$ cat src/rtl/lock_input_conditioner_pkg.sv
// Shared constants for the lock front end: channel counts, button indices and
// the default debounce interval.
package lock_io_pkg;

  localparam int unsigned DB_CYCLES_DEFAULT = 1_000_000;

  localparam int unsigned BTN_ENTER = 0;
  localparam int unsigned BTN_OOPS  = 1;
  localparam int unsigned BTN_RESET = 2;

  localparam int unsigned N_BTN = 3;
  localparam int unsigned N_SW  = 4;

endpackage

$ cat src/rtl/lock_input_conditioner_if.sv
// Raw board inputs and their conditioned counterparts; the board side is the
// master, the conditioner is the slave.
interface lock_input_conditioner_if #(
  parameter int unsigned N_BTN = lock_io_pkg::N_BTN,
  parameter int unsigned N_SW  = lock_io_pkg::N_SW
) ();

  logic [N_BTN-1:0] btn_raw;
  logic [N_SW-1:0]  sw_raw;
  logic [N_BTN-1:0] btn_level;
  logic [N_BTN-1:0] btn_press;
  logic [N_SW-1:0]  sw_stable;
  logic [N_SW-1:0]  sw_snap;
  logic             snap_strobe;

  modport master (
    output btn_raw, sw_raw,
    input  btn_level, btn_press, sw_stable, sw_snap, snap_strobe
  );

  modport slave (
    input  btn_raw, sw_raw,
    output btn_level, btn_press, sw_stable, sw_snap, snap_strobe
  );

endinterface

$ cat src/rtl/lock_input_conditioner_debounce_ch.sv
// One input channel: 2-flop synchroniser, consecutive-cycle debounce counter
// and a registered strobe on each debounced rising edge.
module debounce_ch #(
  parameter int unsigned DB_CYCLES = 1_000_000
) (
  input  logic clk,
  input  logic rst_n,
  input  logic raw,
  output logic level,
  output logic press
);

  localparam int unsigned            CNT_W    = $clog2(DB_CYCLES);
  localparam logic [CNT_W-1:0]       CNT_LAST = CNT_W'(DB_CYCLES - 1);

  logic             s1;
  logic             s2;
  logic [CNT_W-1:0] cnt;

  always_ff @(posedge clk or negedge rst_n) begin
    if (!rst_n) begin
      s1    <= 1'b0;
      s2    <= 1'b0;
      cnt   <= '0;
      level <= 1'b0;
      press <= 1'b0;
    end else begin
      s1    <= raw;
      s2    <= s1;
      press <= 1'b0;
      if (s2 == level) begin
        cnt <= '0;
      end else if (cnt == CNT_LAST) begin
        // press rides the same edge as the 0->1 flip of level
        level <= s2;
        press <= s2;
        cnt   <= '0;
      end else begin
        cnt <= cnt + 1'b1;
      end
    end
  end

endmodule

$ cat src/rtl/lock_input_conditioner.sv
// Conditions pushbuttons and switches for the lock FSM and captures the
// switch word one cycle after each enter press.
module lock_input_conditioner
  import lock_io_pkg::*;
#(
  parameter int unsigned DB_CYCLES = DB_CYCLES_DEFAULT,
  parameter int unsigned N_BTN     = lock_io_pkg::N_BTN,
  parameter int unsigned N_SW      = lock_io_pkg::N_SW,
  parameter int unsigned SNAP_IDX  = BTN_ENTER
) (
  input  logic                       clk,
  input  logic                       rst_n,
  lock_input_conditioner_if.slave    io
);

  logic [N_BTN-1:0] btn_level;
  logic [N_BTN-1:0] btn_press;
  logic [N_SW-1:0]  sw_stable;
  logic [N_SW-1:0]  sw_press_unused;
  logic [N_SW-1:0]  sw_snap;
  logic             snap_strobe;

  for (genvar i = 0; i < N_BTN; i++) begin : g_btn
    debounce_ch #(.DB_CYCLES(DB_CYCLES)) u_ch (
      .clk   (clk),
      .rst_n (rst_n),
      .raw   (io.btn_raw[i]),
      .level (btn_level[i]),
      .press (btn_press[i])
    );
  end

  for (genvar i = 0; i < N_SW; i++) begin : g_sw
    debounce_ch #(.DB_CYCLES(DB_CYCLES)) u_ch (
      .clk   (clk),
      .rst_n (rst_n),
      .raw   (io.sw_raw[i]),
      .level (sw_stable[i]),
      .press (sw_press_unused[i])
    );
  end

  always_ff @(posedge clk or negedge rst_n) begin
    if (!rst_n) begin
      sw_snap     <= '0;
      snap_strobe <= 1'b0;
    end else begin
      snap_strobe <= btn_press[SNAP_IDX];
      if (btn_press[SNAP_IDX]) begin
        sw_snap <= sw_stable;
      end
    end
  end

  assign io.btn_level   = btn_level;
  assign io.btn_press   = btn_press;
  assign io.sw_stable   = sw_stable;
  assign io.sw_snap     = sw_snap;
  assign io.snap_strobe = snap_strobe;

endmodule

$ cat src/flat_wrapper.sv
// flat-port wrapper written by rule: the top's interface ports become plain ports
module lock_input_conditioner_flat import lock_io_pkg::*;
#(
  parameter int unsigned DB_CYCLES = DB_CYCLES_DEFAULT,
  parameter int unsigned N_BTN     = lock_io_pkg::N_BTN,
  parameter int unsigned N_SW      = lock_io_pkg::N_SW,
  parameter int unsigned SNAP_IDX  = BTN_ENTER
)
  (clk, rst_n, io_btn_raw, io_sw_raw, io_btn_level, io_btn_press, io_sw_stable, io_sw_snap, io_snap_strobe);
  lock_input_conditioner_if #(.N_BTN(N_BTN), .N_SW(N_SW)) io_i ();
  input  logic clk;
  input  logic rst_n;
  input wire logic [$bits(io_i.btn_raw)-1:0] io_btn_raw;
  input wire logic [$bits(io_i.sw_raw)-1:0] io_sw_raw;
  output wire logic [$bits(io_i.btn_level)-1:0] io_btn_level;
  output wire logic [$bits(io_i.btn_press)-1:0] io_btn_press;
  output wire logic [$bits(io_i.sw_stable)-1:0] io_sw_stable;
  output wire logic [$bits(io_i.sw_snap)-1:0] io_sw_snap;
  output wire logic [$bits(io_i.snap_strobe)-1:0] io_snap_strobe;
  assign io_i.btn_raw = io_btn_raw;
  assign io_i.sw_raw = io_sw_raw;
  assign io_btn_level = io_i.btn_level;
  assign io_btn_press = io_i.btn_press;
  assign io_sw_stable = io_i.sw_stable;
  assign io_sw_snap = io_i.sw_snap;
  assign io_snap_strobe = io_i.snap_strobe;
  lock_input_conditioner #(.DB_CYCLES(DB_CYCLES), .N_BTN(N_BTN), .N_SW(N_SW), .SNAP_IDX(SNAP_IDX)) u_core (.clk(clk), .rst_n(rst_n), .io(io_i));
endmodule
$ cat config.mk
export PLATFORM = asap7
export DESIGN_NAME = lock_input_conditioner_flat
export DESIGN_NICKNAME = d
export VERILOG_FILES = /design/src/rtl/lock_input_conditioner_pkg.sv /design/src/rtl/lock_input_conditioner_if.sv /design/src/rtl/lock_input_conditioner_debounce_ch.sv /design/src/rtl/lock_input_conditioner.sv /design/src/flat_wrapper.sv
export SDC_FILE = /design/constraint.sdc
export NUM_CORES = 1
export LEC_CHECK = 0
export ABC_AREA = 1
export BUFFER_PORTS_ARGS = -buffer_cell BUFx4_ASAP7_75t_R
export CELL_PAD_IN_SITES_DETAIL_PLACEMENT = 2
export CELL_PAD_IN_SITES_GLOBAL_PLACEMENT = 2
export CORE_MARGIN = 2.5
export CORE_UTILIZATION = 45
export CORNER = BC
export CTS_CLUSTER_DIAMETER = 25
export DETAILED_ROUTE_END_ITERATION = 12
export PLACE_DENSITY_LB_ADDON = 0.1
export SYNTH_ARGS = -nofsm -noshare
export SYNTH_HDL_FRONTEND = slang
export SYNTH_HIERARCHICAL = 1
export SYNTH_MINIMUM_KEEP_SIZE = 0
export SYNTH_SLANG_ARGS = --single-unit
$ cat constraint.sdc
# times in ps, capacitances in fF
create_clock -name clk -period 417 [get_ports clk]
set_clock_uncertainty 20 [all_clocks]
set_input_delay 20.85 -clock clk [delete_from_list [all_inputs] [get_ports clk]]
set_output_delay 20.85 -clock clk [all_outputs]
set_load 2 [all_outputs]
==> results.toml, run 1 <==
[run_status]
outcome = "finished, final reports clean"

[finish]
finalNonFillerCells = 1457
drive_above_1_share = 0.1819
layout.nets = 1321
n_antenna_cell = 0
area_growth_pct = 14.44

[timing]
slew_viol_final = 0
tightest_slew_ps = 242.9
hold_viol = 0
period_share = 0.5728
final.min_clock_period_ps = 238.9
max_slew_margin = 0.2409
final.setup.tns_ps = 0
fmax_mhz = 4186
setup_viol = 0
rsz0062_at_grt = "no"

[die]
chipWidth_um = 23.11
core-area_sq_um = 321.4
die_h_um = 23.11
dieArea_sq_um = 533.9
initial_core_util = 0.4590
fp-row-count = 66
io_pins = 24

[power_and_ir_drop]
switchingPower_w = 0.0003223
seqPwrFrac = 0.373
leakagePower_nw = 77.55
clkPwrFrac = 0.549
pwr-share-comb = 0.078
p_sw_frac = 0.3254
intPower_w = 0.0006681
irDropWorstVdd_v = 0.002501
p_per_area_mw_per_mm2 = 5867

[clock_network]
cts.sinks = 169
cts-root-buf = "BUFx4"
ctsHtreeMaxLevel = 4
cts_buffer_depth = 2
clk_latency_ps = 65
path_clk_slew_ps = 17
cts_buffers = 17
cts_tree = "built"
cts_setup_buffers = 0

[drt]
drtIter0Drc = 156
wl_per_cell_um = 1.951
remaining_drc_errors = 0
routed_via_density = 6.398
wl_m2_um = 1166
wl_um = 2842
vias = 9322
ant_nets = 0
wl_m4_um = 127
route.m3.wl_um = 1513
drt-pass1-iter-count = 3

[job]
maxCapViolations = 0

[placement]
gp_congestion = 0.5274
dp.cells = 1378
dp_hpwl_um = 2031
port_buffers = 23

[logic_synthesis]
yosys_warnings = 40
syn_inst = 1068
synth_area_sq_um = 147.5
synth.avg_cell_area_sq_um = 0.1381

[min_path]
hold_path.class = "flop to flop"

[grt]
grt_pass1_vias = 9368
gr-usage-all-layers = 0.06623
grt_max_degree = 72
grt_pass1_wl_um = 4694
gr-total-overflow = 0

[setup_path]
required_ps = 376
worstPathCellList = "INVx1 -> BUFx4"
slowest_stage = "INVx1"
worstPathMaxFanout = 10
max_stage_delay_ps = 49
worstSetupPathType = "flop to output pin"
worstSetupEndpointType = "output pin"
cp-start-kind = "flop"
crit_arrival_ps = 198
## stage by stage
| step | setup WS [ps] | area [sq um] | hold slack (ps) | utilization | power, W |
|---|---|---|---|---|---|
| global route | 167.9 | 168.8 | 8.694 | 0.5253 | 0.001021 |
| global placement | 209.8 | 160.1 | 7.161 | 0.4982 | 0.0004448 |
| CTS | 173.6 | 168.8 | 1.755 | 0.5251 | 0.0009968 |
| detailed placement | 206.9 | 160.1 | 7.199 | 0.4982 | 0.0004455 |
| finish | 178.1 | 168.8 | 8.924 | 0.5253 | 0.0009905 |
| floorplan | 224.5 | 154.6 | -16.05 | - | 0.0004243 |
## sequential cells by signal, indices dropped and copies added, names as in the netlist
register and flops:
u_core/g_btn.u_ch/cnt 60, u_core/g_btn.u_ch/level 3, u_core/g_btn.u_ch/press 3, u_core/g_btn.u_ch/s1 3
u_core/g_btn.u_ch/s2 3, u_core/g_sw.u_ch/cnt 80, u_core/g_sw.u_ch/level 4, u_core/g_sw.u_ch/s1 4
u_core/g_sw.u_ch/s2 4, u_core/io.snap_strobe 1, u_core/io.sw_snap 4
## cells in the final DEF, fill, tap and decap left out, types with 16 or more instances in the layout
master	instances
AOI21x1	49
NAND2x1	140
OA21x2	21
INVx1	162
NAND3x1	42
NOR2x1	178
BUFx2	48
DFFASRHQNx1	169
OAI21x1	74
AND2x2	28
NAND2x2	18
TIEHIx1	169
BUFx10	16
AND3x1	59
AO21x1	21
BUFx4	24
NOR3x1	21
## worst paths after layout
check                                             from                      endpoint  slack [ps]  cells after the start
min in group asynchronous                        rst_n    u_core/g_btn[0].u_ch/press          13                      6
min                             u_core/g_sw[0].u_ch/s1        u_core/g_sw[0].u_ch/s2           9                      1
max                         u_core/g_btn[0].u_ch/press               io_btn_press[0]         178                      2
max in group asynchronous                        rst_n   u_core/g_sw[2].u_ch/cnt[16]         272                      6
max reg2reg                u_core/g_btn[1].u_ch/cnt[0]  u_core/g_btn[1].u_ch/cnt[18]         203                      6
min reg2reg                     u_core/g_sw[0].u_ch/s1        u_core/g_sw[0].u_ch/s2           9                      1
## repair_timing
action                                 4_1_cts  5_1_grt
hold buffers                                46        1
endpoints found under the hold margin       78        1
resized for setup                            0        0
## power groups by stage
stage	registers [W]	logic [W]	clock network [W]
floorplan	0.000378	0.0000461	0
global placement	0.000379	0.0000659	0
detailed placement	0.000379	0.0000663	0
CTS	0.000370	0.0000759	0.000550
global route	0.000370	0.0000822	0.000569
finish	0.000370	0.0000768	0.000544
## critical path: cells and delay by family, from the launching register on
family / cells / cell delay [ps]
buffers and inverters: 2 / 87
flip-flops: 1 / 40
## layer usage
layer	vias up	share of wire	track usage
M4	25	0.045	0.01305
M6	0	0	0
M5	0	0.012	0.01142
M7	-	0	0
M2	5417	0.41	0.1505
M1	3636	-	-
M3	244	0.53	0.1434
## final cells by class
type                            count  area [sq um]
Fill cell                        2216         152.6
Multi-Input combinational cell    714         74.75
Sequential cell                   169         64.06
Inverter                          169         7.494
Tie cell                          169         7.392
Timing Repair Buffer               72         6.007
Clock buffer                       21         4.024
Tap cell                          132         3.849
Clock inverter                     11         1.254
Note: power is estimated with default switching activity, not from simulation.
==> inputs of run 2 (changes only) <==
Settings changed: CORE_UTILIZATION 45 to 39.
Clock period 417 ps to 215 ps, I/O delays scaled along.
==> run 2 against run 1 <==
  * Die area is 12% higher
  * Combinational power rose by 110%
  * Sequential share of layout area decreased by 1.6 points
  * Largest power group unchanged
  * Highest routed layer unchanged
==> results.toml, run 2 (same netlist as run 1, synthesis figures left out) <==
[run_status]
outcome = "finished, final reports clean"

[clock_network]
cts_buffer_depth = 2
cts_tree = "built"
clk_latency_ps = 65
cts-root-buf = "BUFx4"
ctsHtreeMaxLevel = 4
cts_buffers = 17
cts.sinks = 169
path_clk_slew_ps = 15
post_cts_resized = 0

[placement]
port_buffers = 23
gp_congestion = 0.5192
place_area_sq_um = 166.8
dp_hpwl_um = 2111

[setup_path]
slowest_stage = "DFFASRHQNx1"
crit_arrival_ps = 237
path_delay_family = "simple AND/OR/NAND/NOR gates"
cp_num_buf_inv = 0
cp-start-kind = "flop"
worstPathCellList = "NOR2x2 -> NAND2x2 -> NOR2x2 -> NAND2x2 -> OAI21x1 -> AOI21x1"
worstSetupPathType = "flop to flop"
r2r_cells = 6
max_stage_delay_ps = 53
path_depth = 6
worstPathMaxFanout = 8
required_ps = 243
worstSetupEndpointType = "flop"

[timing]
hold_viol = 0
period_share = 0.9707
max_slew_margin = 0.4710
fmax_mhz = 4791
setup_viol = 0
slew_viol_final = 0
rsz0062_at_grt = "no"
tightest_slew_ps = 169.3
final.setup.tns_ps = 0
final.min_clock_period_ps = 208.7

[finish]
area_growth_pct = 19.34
reg.largest.list = "u_core/g_sw.u_ch/cnt x80, u_core/g_btn.u_ch/cnt x60"
fin_util = 0.4738
layout.nets = 1402
largest_reg_flops = 80
layout_common_cells = "178 x NOR2x1, 169 x DFFASRHQNx1, 169 x TIEHIx1, 162 x INVx1, 140 x NAND2x1"
n_antenna_cell = 0
largest_register = "u_core/g_sw.u_ch/cnt"
final_common_cell = "NOR2x1"
stdcell_area_sq_um = 176.1
drive_above_1_share = 0.2290
fill_cells = 2488

[die]
dieArea_sq_um = 597.8
io_pins = 24
chipWidth_um = 24.45
fp-row-count = 71
initial_core_util = 0.3970
core-area_sq_um = 371.6
die_h_um = 24.45

[power_and_ir_drop]
p_per_area_mw_per_mm2 = 10700
irDropWorstVdd_v = 0.005752
leakagePower_nw = 87.73

[grt]
grt_pass1_wl_um = 4734
grt_max_degree = 46
grt_pass1_vias = 9765
gr-usage-all-layers = 0.06041
gr-total-overflow = 0

[drt]
remaining_drc_errors = 0
wl_per_cell_um = 1.844
drt-pass1-iter-count = 3
ant_nets = 0
drtIter0Drc = 130
wl_um = 2855
vias = 9455
routed_via_density = 6.108

[min_path]
hold_path.class = "flop to flop"
hold_path_depth = 1

[job]
maxCapViolations = 0
[run 2: cell count changes in the layout (fill, tap and decap cells not counted)]
cell | before | now
BUFx3 | 1 | 69
INVx4 | 4 | 1
BUFx2 | 48 | 55
BUFx8 | 2 | 0
INVx3 | 2 | 5
BUFx6f | 1 | 6
INVx5 | 4 | 8
CKINVDCx5p33 | 0 | 1
CKINVDCx6p67 | 1 | 0
BUFx12 | 1 | 0
[run 2: where the power goes]
part	total [W]	internal, W	switching, W
combinational	0.000164	0.0000564	0.000108
clock	0.00100	0.000487	0.000515
sequential	0.000717	0.000699	0.0000181
total	0.00188	0.00124	0.000641
[run 2: routing by layer]
layer	vias to the layer above	part of all wire	wire length [um]	track usage
M1	3798	-	-	-
M2	5456	0.43	1220	0.1342
M3	162	0.53	1500	0.1313
M4	39	0.032	92	0.01309
M5	0	0.014	41	0.01266
M6	0	0	0	0
M7	-	0	0	0
[run 2: cell type report]
| cell class | instances | area (sq um) | area share |
|---|---|---|---|
| Tie cell | 169 | 7.392 | 0.04198 |
| Sequential cell | 169 | 64.06 | 0.3639 |
| Tap cell | 142 | 4.141 | 0.02352 |
| Timing Repair Buffer | 153 | 13.27 | 0.07536 |
| Clock inverter | 15 | 1.589 | 0.009026 |
| Clock buffer | 17 | 3.368 | 0.01913 |
| Inverter | 169 | 7.494 | 0.04256 |
| Multi-Input combinational cell | 714 | 74.75 | 0.4246 |
[run 2: final timing paths]
path	from	to	slack, ps
min in group asynchronous	rst_n	u_core/g_sw[1].u_ch/cnt[19]	11
max in group asynchronous	rst_n	u_core/g_btn[0].u_ch/cnt[1]	65
hold reg to reg	u_core/g_sw[2].u_ch/s1	u_core/g_sw[2].u_ch/s2	11
setup / recovery	u_core/g_btn[1].u_ch/cnt[0]	u_core/g_btn[1].u_ch/cnt[16]	6
setup reg to reg	u_core/g_btn[1].u_ch/cnt[0]	u_core/g_btn[1].u_ch/cnt[16]	6
hold / removal	u_core/g_sw[2].u_ch/s1	u_core/g_sw[2].u_ch/s2	11
[run 2: stage by stage]
step | worst slack, ps | instances | total power (W) | hold WS [ps]
floorplan | 22.51 | 1229 | 0.0008229 | -26.15
global placement | 11.56 | 1459 | 0.0008725 | -2.935
detailed placement | 6.799 | 1459 | 0.0008740 | -2.898
CTS | 3.144 | 1546 | 0.001901 | 7.706
global route | 0.5905 | 1548 | 0.001950 | 10.87
finish | 6.289 | 1548 | 0.001883 | 10.80
[run 2: repair_timing]
item,4_1_cts,5_1_grt
setup buffers,0,2
endpoints found under the hold margin,176,0
setup endpoints to repair,0,10
hold buffers,55,0
==> inputs of run 3 (changes only) <==
Settings changed: CORE_UTILIZATION 39 to 40, CTS_BUF_LIST set to BUFx2_ASAP7_75t_R BUFx4_ASAP7_75t_R BUFx8_ASAP7_75t_R, GPL_TIMING_DRIVEN set to 0, RECOVER_POWER set to 50.
==> run 3 against run 2 <==
  * Non-clock buffer count down 56
  * Sequential cell count unchanged
  * First-iteration DRC count increased by 20%
  * Wire length decreased by 4.7%
  * Sequential power barely moved
  * Critical path depth increased by 1
  * Cell area fell by 3.0%
  * Hold slack got worse by 7.2 ps
  * Critical endpoint is now u_core/g_sw[1].u_ch/cnt[9]
  * Sequential share of layout area increased by 1.1 points
==> results.toml, run 3 (same netlist as run 1, synthesis figures left out) <==
[run_status]
outcome = "finished, final reports clean"

[drt]
wl_m2_um = 1128
wl_per_cell_um = 1.828
vias = 9281
route.m3.wl_um = 1445
drt-pass1-iter-count = 3
remaining_drc_errors = 0
wl_m4_um = 108
routed_via_density = 6.233
ant_nets = 0
highest_layer = "M5"
drtIter0Drc = 156
wl_um = 2722

[setup_path]
crit_start = "u_core/g_sw[1].u_ch/cnt[0]"
slowest_stage = "DFFASRHQNx1"
cp-start-kind = "flop"
worstSetupEndpointType = "flop"
worstSetupPathType = "flop to flop"
required_ps = 241
crit_arrival_ps = 235
worstPathCellList = "NOR2x2 -> NAND2x2 -> NOR2x2 -> NAND2x2 -> OAI21x1 -> BUFx3 -> NOR2x1"
reg2reg_from = "u_core/g_sw[1].u_ch/cnt[0]"
worstPathMaxFanout = 8
max_stage_delay_ps = 54

[min_path]
hold_path.class = "primary input to async pin"

[clock_network]
cts_tree = "built"
clk_latency_ps = 62
path_clk_slew_ps = 17
cts.sinks = 169
cts_buffer_depth = 2
cts-root-buf = "BUFx4"
cts_buffers = 17
ctsHtreeMaxLevel = 4

[finish]
layout_common_cells = "178 x NOR2x1, 169 x DFFASRHQNx1, 169 x TIEHIx1, 166 x INVx1, 140 x NAND2x1"
stdcell_area_sq_um = 170.7
drive_above_1_share = 0.1935
largest_register = "u_core/g_sw.u_ch/cnt"
reg.largest.list = "u_core/g_sw.u_ch/cnt x80, u_core/g_btn.u_ch/cnt x60"
n_antenna_cell = 0
area_growth_pct = 15.71
seqCellArea_sq_um = 64.06
largest_reg_flops = 80
fill_cells = 2416
fin_util = 0.4725
finalNonFillerCells = 1489
final_common_cell = "NOR2x1"
layout.nets = 1346
multi_input_area_sq_um = 74.75

[grt]
gr-usage-all-layers = 0.05891
grt_max_degree = 72
grt_pass1_wl_um = 4581
grt_pass1_vias = 9412
gr-total-overflow = 0

[placement]
place_area_sq_um = 161.6
port_buffers = 23
dp.cells = 1394
dp_hpwl_um = 1924
gp_congestion = 0.5226

[power_and_ir_drop]
leakagePower_nw = 79.31
p_per_area_mw_per_mm2 = 10340
power.total_w = 0.001766
irDropWorstVdd_v = 0.004923

[die]
io_pins = 24
core-area_sq_um = 361.3
initial_core_util = 0.4084
die_h_um = 24.21
fp-row-count = 70
chipWidth_um = 24.21
dieArea_sq_um = 585.9

[timing]
fmax_mhz = 4780
setup_viol = 0
hold_viol = 0
tightest_slew_ps = 188.3
final.setup.tns_ps = 0
slew_viol_final = 0
rsz0062_at_grt = "no"
period_share = 0.9730
final.min_clock_period_ps = 209.2
max_slew_margin = 0.4115

[job]
maxCapViolations = 0
==> run 3: cell count changes in the layout (fill, tap and decap cells not counted) <==
cell / delta
BUFx2: -1
BUFx16f: +1
INVx2: -4
INVx1: +4
BUFx5: +1
BUFx3: -58
INVx4: +1
INVx3: +2
CKINVDCx5p33: -1
INVx5: -6
BUFx8: +18
BUFx10: -16
BUFx6f: +2
==> run 3: worst max-delay path: cells and delay by family, from the launching register on <==
family / cells / cell delay, ps
simple gates: 5 / 79
flops: 1 / 54
buf+inv: 1 / 22
compound gates: 1 / 15
==> run 3: through the flow <==
stage | hold slack (ps) | setup slack, ps
2_1_floorplan | -26.15 | 22.51
3_3_place_gp | -2.932 | 4.103
3_5_place_dp | -2.900 | 2.950
4_1_cts | 0.1818 | 0.9857
5_1_grt | 3.067 | 0.3393
6_report | 3.638 | 5.796
==> run 3: worst paths after layout <==
kind / depth (start not counted) / to / slack [ps]
setup / recovery: 7 / u_core/g_sw[1].u_ch/cnt[9] / 6
hold / removal: 5 / u_core/g_sw[3].u_ch/cnt[13] / 4
setup reg to reg: 7 / u_core/g_sw[1].u_ch/cnt[9] / 6
hold reg to reg: 1 / u_core/g_btn[0].u_ch/s2 / 9
max in group asynchronous: 7 / u_core/g_btn[0].u_ch/cnt[6] / 14
min in group clk: 7 / u_core/g_sw[3].u_ch/s1 / 8
==> run 3: repair_timing <==
action                                  in CTS  in global routing
endpoints found under the hold margin      105                  0
hold buffers                                52                  0
setup buffers                                9                  3
gates resized for setup                      0                  0
endpoints found under the setup margin       8                 22
pin swaps                                    4                  3
==> run 3: area by class of cell <==
| type | instances | area share |
|---|---|---|
| plain buffers | 8 | 0.004014 |
| clock buffers | 20 | 0.01947 |
| clock inverters | 11 | 0.005210 |
| inverters | 169 | 0.04356 |
| multi-input cells | 714 | 0.4379 |
| flip-flops and latches | 169 | 0.3753 |
| well taps | 140 | 0.02391 |
| tie cells | 169 | 0.04330 |
| repair buffers | 89 | 0.04740 |
==> run 3: per-layer routing <==
| layer | global-route usage | vias up |
|---|---|---|
| M6 | 0 | 0 |
| M2 | 0.1284 | 5408 |
| M5 | 0.01252 | 0 |
| M7 | 0 | - |
| M3 | 0.1271 | 160 |
| M1 | - | 3685 |
| M4 | 0.01612 | 28 |
==> run 3: power by group <==
| group | leakage, nW | switching, W | internal, W |
|---|---|---|---|
| combinational | 58.6 | 0.000105 | 0.0000560 |
| clock | 3.50 | 0.000462 | 0.000425 |
| sequential | 17.2 | 0.0000181 | 0.000699 |
| total | 79.3 | 0.000586 | 0.00118 |
